File: src/rtl/bram_fifo_ctrl.sv
// First-word-fall-through FIFO controller around one 512x36 dual-port BRAM, with a 2-entry output skid.
// Define BRAM_FIFO_PARITY_EN to generate per-byte even parity on writes and check it on reads.
module bram_fifo_ctrl #(
    parameter int ADDR_W       = 9,
    parameter int DATA_W       = 32,
    parameter int AFULL_THRESH = 480
) (
    input  logic                  clk,
    input  logic                  rst_n,
    input  logic                  wr_valid,
    output logic                  wr_ready,
    input  logic [DATA_W-1:0]     wr_data,
    output logic                  rd_valid,
    input  logic                  rd_ready,
    output logic [DATA_W-1:0]     rd_data,
    output logic                  rd_perr,
    output logic [ADDR_W+1:0]     count,
    output logic                  almost_full,
    output logic [ADDR_W-1:0]     ram_addra,
    output logic [DATA_W-1:0]     ram_dia,
    output logic [DATA_W/8-1:0]   ram_dipa,
    output logic                  ram_ena,
    output logic                  ram_wea,
    output logic                  ram_ssra,
    output logic [ADDR_W-1:0]     ram_addrb,
    output logic                  ram_enb,
    output logic                  ram_web,
    output logic                  ram_ssrb,
    input  logic [DATA_W-1:0]     ram_dob,
    input  logic [DATA_W/8-1:0]   ram_dopb
);
    localparam int PAR_W = DATA_W / 8;
    localparam int DEPTH = 1 << ADDR_W;
    localparam int CNT_W = ADDR_W + 1;
    localparam int OCC_W = ADDR_W + 2;

    function automatic logic [PAR_W-1:0] byte_parity(input logic [DATA_W-1:0] d);
        logic [PAR_W-1:0] p;
        p = '0;
        for (int i = 0; i < PAR_W; i++) p[i] = ^d[8*i +: 8];
        return p;
    endfunction

    function automatic logic [CNT_W-1:0] sat_step(input logic [CNT_W-1:0] c,
                                                  input logic inc, input logic dec);
        if (inc && !dec && c != CNT_W'(DEPTH)) return c + CNT_W'(1);
        if (dec && !inc && c != '0) return c - CNT_W'(1);
        return c;
    endfunction

    logic [ADDR_W-1:0] wptr, rptr;
    logic [CNT_W-1:0]  ram_cnt, ram_cnt_next;
    logic              inflight;
    logic [1:0]        obuf_cnt, obuf_next, cap_slot;
    logic [OCC_W-1:0]  count_next;
    logic              push, pop, issue;
    logic              cap_perr_p1;
    logic [DATA_W-1:0] head_data_p2, tail_data_p2;
    logic              head_perr_p2, tail_perr_p2;

    // Stage p0: accept writes and issue reads; ram_cnt excludes this cycle's push so no read/write collision.
    assign push  = rst_n & wr_valid & wr_ready;
    assign pop   = rd_valid & rd_ready;
    assign issue = rst_n & (ram_cnt != '0) & ((obuf_cnt + 2'(inflight) - 2'(pop)) < 2'd2);

    assign obuf_next    = obuf_cnt + 2'(inflight) - 2'(pop);
    assign cap_slot     = obuf_cnt - 2'(pop);
    assign ram_cnt_next = sat_step(ram_cnt, push, issue);
    assign count_next   = OCC_W'(ram_cnt_next) + OCC_W'(issue) + OCC_W'(obuf_next);

    assign ram_ena   = push;
    assign ram_wea   = push;
    assign ram_addra = wptr;
    assign ram_dia   = wr_data;
    assign ram_ssra  = 1'b0;
    assign ram_enb   = issue;
    assign ram_addrb = rptr;
    assign ram_web   = 1'b0;
    assign ram_ssrb  = 1'b0;

    assign rd_valid = (obuf_cnt != 2'd0);
    assign rd_data  = head_data_p2;

`ifdef BRAM_FIFO_PARITY_EN
    assign ram_dipa    = byte_parity(wr_data);
    assign cap_perr_p1 = |(byte_parity(ram_dob) ^ ram_dopb);
    assign rd_perr     = rd_valid & head_perr_p2;
`else
    logic unused_par;
    assign ram_dipa    = '0;
    assign cap_perr_p1 = 1'b0;
    assign rd_perr     = 1'b0;
    assign unused_par  = ^{ram_dopb, head_perr_p2};
`endif

    always_ff @(posedge clk) begin
        if (!rst_n) begin
            wptr        <= '0;
            rptr        <= '0;
            ram_cnt     <= '0;
            inflight    <= 1'b0;
            obuf_cnt    <= 2'd0;
            count       <= '0;
            wr_ready    <= 1'b0;
            almost_full <= 1'b0;
        end else begin
            if (push)  wptr <= wptr + ADDR_W'(1);
            if (issue) rptr <= rptr + ADDR_W'(1);
            ram_cnt     <= ram_cnt_next;
            inflight    <= issue;
            obuf_cnt    <= obuf_next;
            count       <= count_next;
            wr_ready    <= (ram_cnt_next < CNT_W'(DEPTH));
            almost_full <= (count_next >= OCC_W'(AFULL_THRESH));
        end
    end

    // Stage p1 -> p2: a pop moves tail to head; a capture lands in the first slot left free after the pop.
    always_ff @(posedge clk) begin
        if (pop) begin
            head_data_p2 <= tail_data_p2;
            head_perr_p2 <= tail_perr_p2;
        end
        if (inflight) begin
            if (cap_slot == 2'd0) begin
                head_data_p2 <= ram_dob;
                head_perr_p2 <= cap_perr_p1;
            end else begin
                tail_data_p2 <= ram_dob;
                tail_perr_p2 <= cap_perr_p1;
            end
        end
    end
endmodule

File: config.mk
export PLATFORM = asap7
export DESIGN_NAME = bram_fifo_ctrl
export DESIGN_NICKNAME = d
export VERILOG_FILES = /design/src/rtl/bram_fifo_ctrl.sv
export SDC_FILE = /design/constraint.sdc
export NUM_CORES = 1
export LEC_CHECK = 0
export ABC_AREA = 1
export BUFFER_PORTS_ARGS = -buffer_cell BUFx2_ASAP7_75t_R
export CAP_MARGIN = 40
export CORE_MARGIN = 1
export CORE_UTILIZATION = 48
export CORNER = BC
export CTS_CLUSTER_SIZE = 16
export DETAILED_ROUTE_END_ITERATION = 7
export GPL_ROUTABILITY_DRIVEN = 0
export PLACE_DENSITY = 0.78
export SLEW_MARGIN = 20
export SYNTH_ARGS = -nofsm -noshare
export SYNTH_HDL_FRONTEND = slang
export SYNTH_SLANG_ARGS = --single-unit
File: constraint.sdc
# times in ps, capacitances in fF
create_clock -name clk -period 375 [get_ports clk]
set_input_delay 37.5 -clock clk [delete_from_list [all_inputs] [get_ports clk]]
set_output_delay 37.5 -clock clk [all_outputs]
set_load 5 [all_outputs]
==> results.cfg, run 1 <==
[run_status]
outcome = complete, no violations

[yosys]
yosysTopAreaCellShare = 0.398
yosys_warnings = 1
synth_top_flop_cell = DFFHQNx1
synth_seq_cells = 108
netlist_area_um2 = 79.1
ys_seq_area_frac = 0.398
synth.top_cells.by_count = 131 x INVx1, 108 x DFFHQNx1, 73 x NAND2x1
avgSynthCellArea_um2 = 0.121
synth.distinct_cells = 30
yosysMostFrequentCell = INVx1
yosysTopAreaCell = DFFHQNx1
netlist_top_cells_area = DFFHQNx1 40%, NAND2x1 8.1%, INVx1 7.2%, AND3x1 6.4%, BUFx2 6.0%
async_flop_share = 0
syn_inst = 656

[clock_tree]
htreeDepth = 3
cts_root_buf = BUFx4
clkTransAtPathRegs_ps = 23
numCtsBuffers = 9
tritoncts = done
clock_latency_ps = 51
clock_sinks = 108
clockBufferDepth = 2

[drt]
routed_wl_um = 1430
drt-initial-drc-count = 136
ant_nets = 0
drc = 0
num_vias = 5535
dr.pass1.iters = 4
m4WireLength_um = 133
avgViaCountPerCell = 6.43
wl_per_cell_um = 1.66
wl_m3_um = 688
m2_length_um = 529

[finish]
drive_gt1_frac = 0.334
seq_area_um2 = 31.5
area_growth_pct = 15.3
num_antenna_cells = 0
fillers = 789
fin_cells = 861
multiInputGateArea_um2 = 36.5
nNetsFinal = 836
post-route-util = 0.562

[grt]
grt_pass1_wl_um = 2350
grt_max_degree = 35
overflow = 0
grt_pass1_vias = 5273
gr-usage-all-layers = 0.0789

[sta]
slew_headroom = 0.724
drv_slew = 0
tightest_slew_ps = 88.5
max_freq_ghz = 2.77
setup_viol = 0
hold_violations = 0
period_needed_ps = 361
holdWs_ps = 6.50
fin_crit_sh = 0.963
rsz0062_at_grt = no
clock_skew_ps = 4.18
fin_setup_tns_ps = 0

[pwr]
max-vdd-ir-drop_mv = 5.10
finalPower_mw = 2.43
p_per_area_nw_per_um2 = 26700
p_leak_nw = 53.8

[setup_path]
worstPathCellList = BUFx3 > NAND3x1 > AOI21x1 > XOR2x2 > OAI21x1 > BUFx3 > OA211x2 > AO32x1 > FAx1 > NAND3x1 > NOR2x2 > BUFx6f > NAND2x2 > OAI21x1 > NAND2x1 > NAND2x1
critPathRequiredTime_ps = 416
path_class = flip-flop to flip-flop
cp_max_fo = 8
reg2reg_depth = 16
start_kind = flip-flop
worstSetupEndpointType = flip-flop
critPathSlowestCell = DFFHQNx1
cp.arrival_ps = 402
critical-path-max-stage-delay_ps = 46

[place]
placed_cells = 807
numPortBuffers = 102
hpwl_um = 1070

[floorplanning]
die_h_um = 14.8
core_um2 = 162
dieArea_um2 = 220
placementRows = 47
die_width_um = 14.8
start_util = 0.487
ios = 179

[job]
cap_violations = 0

[hold_path]
hold_depth = 3
hp-class = input port to flip-flop
-- what timing repair did --
action	CTS	global route
hold endpoints to repair	48	11
resized for setup	0	1
setup buffers	0	6
endpoints found under the setup margin	0	3
hold buffers	26	6
-- cell usage in the layout, fill, tap and decap left out, types with 2 or more instances in the layout --
master | netlist | layout
BUFx2 | 65 | 134
AO221x1 | 32 | 32
BUFx3 | 3 | 22
OR4x1 | 3 | 3
NOR2x1 | 32 | 32
AND3x1 | 58 | 58
OA21x2 | 42 | 42
FAx1 | 2 | 2
INVx2 | 4 | 4
INVx3 | 1 | 3
OR2x2 | 2 | 2
NOR3x1 | 8 | 8
XOR2x2 | 9 | 9
INVx5 | 0 | 2
INVx1 | 131 | 131
NAND3x1 | 14 | 14
NAND2x1 | 73 | 72
AND2x2 | 13 | 13
AOI21x1 | 16 | 16
AO21x1 | 10 | 9
NAND2x2 | 4 | 5
TIELOx1 | 1 | 8
BUFx4 | 0 | 9
OAI21x1 | 16 | 16
NOR2x2 | 3 | 3
DFFHQNx1 | 108 | 107
-- sequential cells by signal (all words and copies together), names as in the netlist --
register and flops:
inflight 1, count 11, ram_addrb 9, wr_ready 1
tail_data_p2 32, rd_data 32, obuf_cnt 2, almost_full 1
ram_addra 9, ram_cnt 10
-- kinds of logic (layout without fill, tap and decap cells) --
family	after synthesis	in the layout	synth area share
adder cells (fa/ha/maj)	2	2	0.00516
AND/OR/NAND/NOR	212	212	0.261
flip-flops	108	108	0.398
XOR/XNOR	9	9	0.0182
other	1	8	0.000553
AO/OA/AOI/OAI	119	119	0.176
buffers and inverters	205	309	0.141
-- stage by stage --
stage                     setup WS [ps]  instance area [um2]
after floorplan                   -15.8                 79.5
final                              13.8                 91.2
after CTS                          2.13                 90.2
after global placement             9.53                 86.0
after global routing              0.478                 91.2
after detailed placement          0.784                 86.0
-- power breakdown --
part | total, mW | switching, mW | leakage, nW | internal (mW)
clock | 0.275 | 0.154 | 1.72 | 0.121
combinational | 1.29 | 0.756 | 35.2 | 0.538
sequential | 0.863 | 0.0954 | 16.9 | 0.767
total | 2.43 | 1.01 | 53.8 | 1.43
-- critical path: cells and delay by family, from the launching register on --
kind            cells  cell delay [ps]
fa+ha+maj           1               29
compound gates      5              104
flops               1               46
xor+xnor            1               33
buf+inv             3               57
simple gates        6               78
-- layout make-up --
class | count | share of cell area
Clock buffer | 11 | 0.0174
Clock inverter | 5 | 0.00735
Inverter | 136 | 0.0662
Multi-Input combinational cell | 342 | 0.400
Sequential cell | 108 | 0.345
Tap cell | 94 | 0.0301
Tie cell | 8 | 0.00384
Timing Repair Buffer | 157 | 0.130
-- layer usage --
layer	GRT usage	share of wire	vias to the layer above
M7	0	0	-
M6	0.00430	0.0028	0
M5	0.0330	0.052	24
M4	0.0264	0.093	108
M3	0.158	0.48	307
M2	0.165	0.37	2856
M1	-	-	2240
-- path summary, 6_finish.rpt --
kind	slack, ps	endpoint	start
worst max-delay path	14	almost_full	obuf_cnt[0]
worst max register to register	14	almost_full	obuf_cnt[0]
worst min register to register	43	ram_addra[2]	ram_addra[2]
worst min-delay path	6	inflight	rst_n
Power figures use the tool's default switching activity.
==> run 2, diff against run 1 <==
- ABC_AREA: 1 -> unset
- PLACE_DENSITY: 0.78 -> 0.79
==> run 2 against run 1 <==
  * Worst setup slack worse by 0.29 ps
  * Total power decreased by 0.99%
  * First-iteration DRC count is 21% lower
  * Critical path type unchanged
  * Largest power group unchanged
  * Highest routed layer unchanged
==> results.cfg, run 2 <==
[finish]
nNetsFinal = 776
drive_gt1_frac = 0.337
area_growth_pct = 15.6
fillers = 782
design_area_um2 = 87.8
num_antenna_cells = 0
post-route-util = 0.564
final_common_cell = BUFx2
layout_common_cells = 135 x BUFx2, 107 x DFFHQNx1, 76 x INVx1, 76 x AO21x1, 58 x AND3x1

[hold_path]
hold_depth = 2
hp-class = input port to flip-flop

[sta]
setup_viol = 0
hold_violations = 0
fin_ws_ps = 13.6
rsz0062_at_grt = no
clock_skew_ps = 3.56
period_needed_ps = 361
slew_headroom = 0.526
max_freq_ghz = 2.77
fin_crit_sh = 0.964
tightest_slew_ps = 152
fin_setup_tns_ps = 0
drv_slew = 0

[setup_path]
critPathRequiredTime_ps = 417
critical-path-top-delay-family = compound AO/OA/AOI/OAI gates
cp.depth = 17
critical-path-max-stage-delay_ps = 51
critPathSlowestCell = DFFHQNx1
worstSetupEndpointType = flip-flop
worstPathCellList = OA21x2 > AOI221x1 > INVx3 > AND3x1 > OR3x1 > OA21x2 > XNOR2x2 > FAx1 > INVx1 > FAx1 > NAND2x1 > AOI211x1 > AOI21x1 > AOI211x1 > BUFx3 > AO31x2 > AND3x1
reg2reg_depth = 17
path_class = flip-flop to flip-flop
cp_max_fo = 8
start_kind = flip-flop
cp.buffers_inverters = 3
cp.arrival_ps = 404

[drt]
avgViaCountPerCell = 6.73
routed_wl_um = 1440
drc = 0
num_vias = 5374
drt-initial-drc-count = 107
ant_nets = 0
wl_per_cell_um = 1.80
dr.pass1.iters = 3

[clock_tree]
clock_sinks = 108
clock_latency_ps = 50
clkTransAtPathRegs_ps = 23
tritoncts = done
cts_root_buf = BUFx4
clockBufferDepth = 2
numCtsBuffers = 9
htreeDepth = 3

[place]
place_area_um2 = 82.8
numPortBuffers = 102
post-place-ws_ps = 0.419
hpwl_um = 1000

[grt]
gr-usage-all-layers = 0.0825
grt_max_degree = 65
overflow = 0
grt_pass1_vias = 5244
grt_pass1_wl_um = 2330

[yosys]
yosys_warnings = 1
yosysMostFrequentCell = DFFHQNx1
synth.top_cells.by_count = 108 x DFFHQNx1, 76 x AO21x1, 76 x INVx1
synth.distinct_cells = 37
syn_inst = 597
yosysTopAreaCellShare = 0.415
yosysTopAreaCell = DFFHQNx1
synth_top_flop_cell = DFFHQNx1
netlist_top_cells_area = DFFHQNx1 41%, AO21x1 8.8%, AOI211x1 7.8%, BUFx2 6.9%, AND3x1 6.7%
async_flop_share = 0
synth_seq_cells = 108
avgSynthCellArea_um2 = 0.127
ys_seq_area_frac = 0.415
netlist_area_um2 = 75.9

[pwr]
p_leak_nw = 50.5
max-vdd-ir-drop_mv = 5.60
power.switching_uw = 958
clockPowerShare = 0.102
pwr-share-comb = 0.521
internal_power_mw = 1.45
seqPwrFrac = 0.376
p_per_area_nw_per_um2 = 27400
sw_frac_of_total = 0.398
finalPower_mw = 2.41

[floorplanning]
die_h_um = 14.6
placementRows = 46
dieArea_um2 = 212
core_um2 = 156
die_width_um = 14.6
start_util = 0.488
ios = 179

[run_status]
outcome = complete, no violations

[job]
cap_violations = 0
==> run 2: cell types whose count changed after synthesis, moves of 14 or more <==
| cell | delta |
|---|---|
| NAND2x1 | -54 |
| AOI211x1 | +34 |
| AO21x1 | +66 |
| OA21x2 | -36 |
| INVx1 | -55 |
| AO221x1 | -32 |
| NOR2x1 | +14 |
==> run 2: path summary, 6_finish.rpt <==
path / start / endpoint / slack, ps
hold reg to reg: ram_addrb[3] / ram_addrb[3] / 49
hold / removal: rst_n / inflight / 8
setup / recovery: obuf_cnt[0] / count[8] / 14
setup reg to reg: obuf_cnt[0] / count[8] / 14
==> run 2: area by class of cell <==
| class | instances | area [um2] | area share |
|---|---|---|---|
| multi-input combinational | 332 | 35.1 | 0.400 |
| sequential | 108 | 31.5 | 0.359 |
| timing repair buffer | 164 | 12.5 | 0.142 |
| inverter | 79 | 3.54 | 0.0404 |
| tap | 92 | 2.68 | 0.0306 |
| clock buffer | 11 | 1.22 | 0.0140 |
| clock inverter | 5 | 0.919 | 0.0105 |
| tie | 8 | 0.350 | 0.00399 |
==> run 2: power groups by stage <==
stage	clock network, mW	registers, mW	logic, mW
finish	0.246	0.906	1.26
detailed placement	0	0.925	1.24
global route	0.261	0.916	1.31
global placement	0	0.920	1.22
CTS	0.249	0.905	1.25
floorplan	0	0.916	1.05
==> run 2: kinds of logic after synthesis <==
group           after synthesis  share of synthesized area
simple gates                184                      0.222
buf+inv                     156                      0.123
compound gates              134                      0.209
flops                       108                      0.415
xor+xnor                     12                     0.0255
fa+ha+maj                     2                    0.00538
other cells                   1                   0.000576
==> run 2: routing by layer <==
metal | wire, um | GRT usage | up-vias
M2 | 514 | 0.168 | 2835
M1 | - | - | 2121
M3 | 714 | 0.172 | 292
M6 | 2 | 0.00212 | 0
M7 | 0 | 0 | -
M4 | 144 | 0.0329 | 106
M5 | 62 | 0.0269 | 20
==> run 2: what timing repair did <==
action,in CTS,in global routing
hold buffers,31,1
endpoints found under the setup margin,0,6
hold endpoints to repair,61,2
gates resized for setup,0,1
setup buffers,0,5
==> run 2: through the flow <==
stage | hold slack [ps] | std cells
finish | 8.45 | 799
global route | 5.64 | 799
CTS | 0.175 | 793
detailed placement | 48.0 | 746
global placement | 47.1 | 746
floorplan | 41.1 | 604
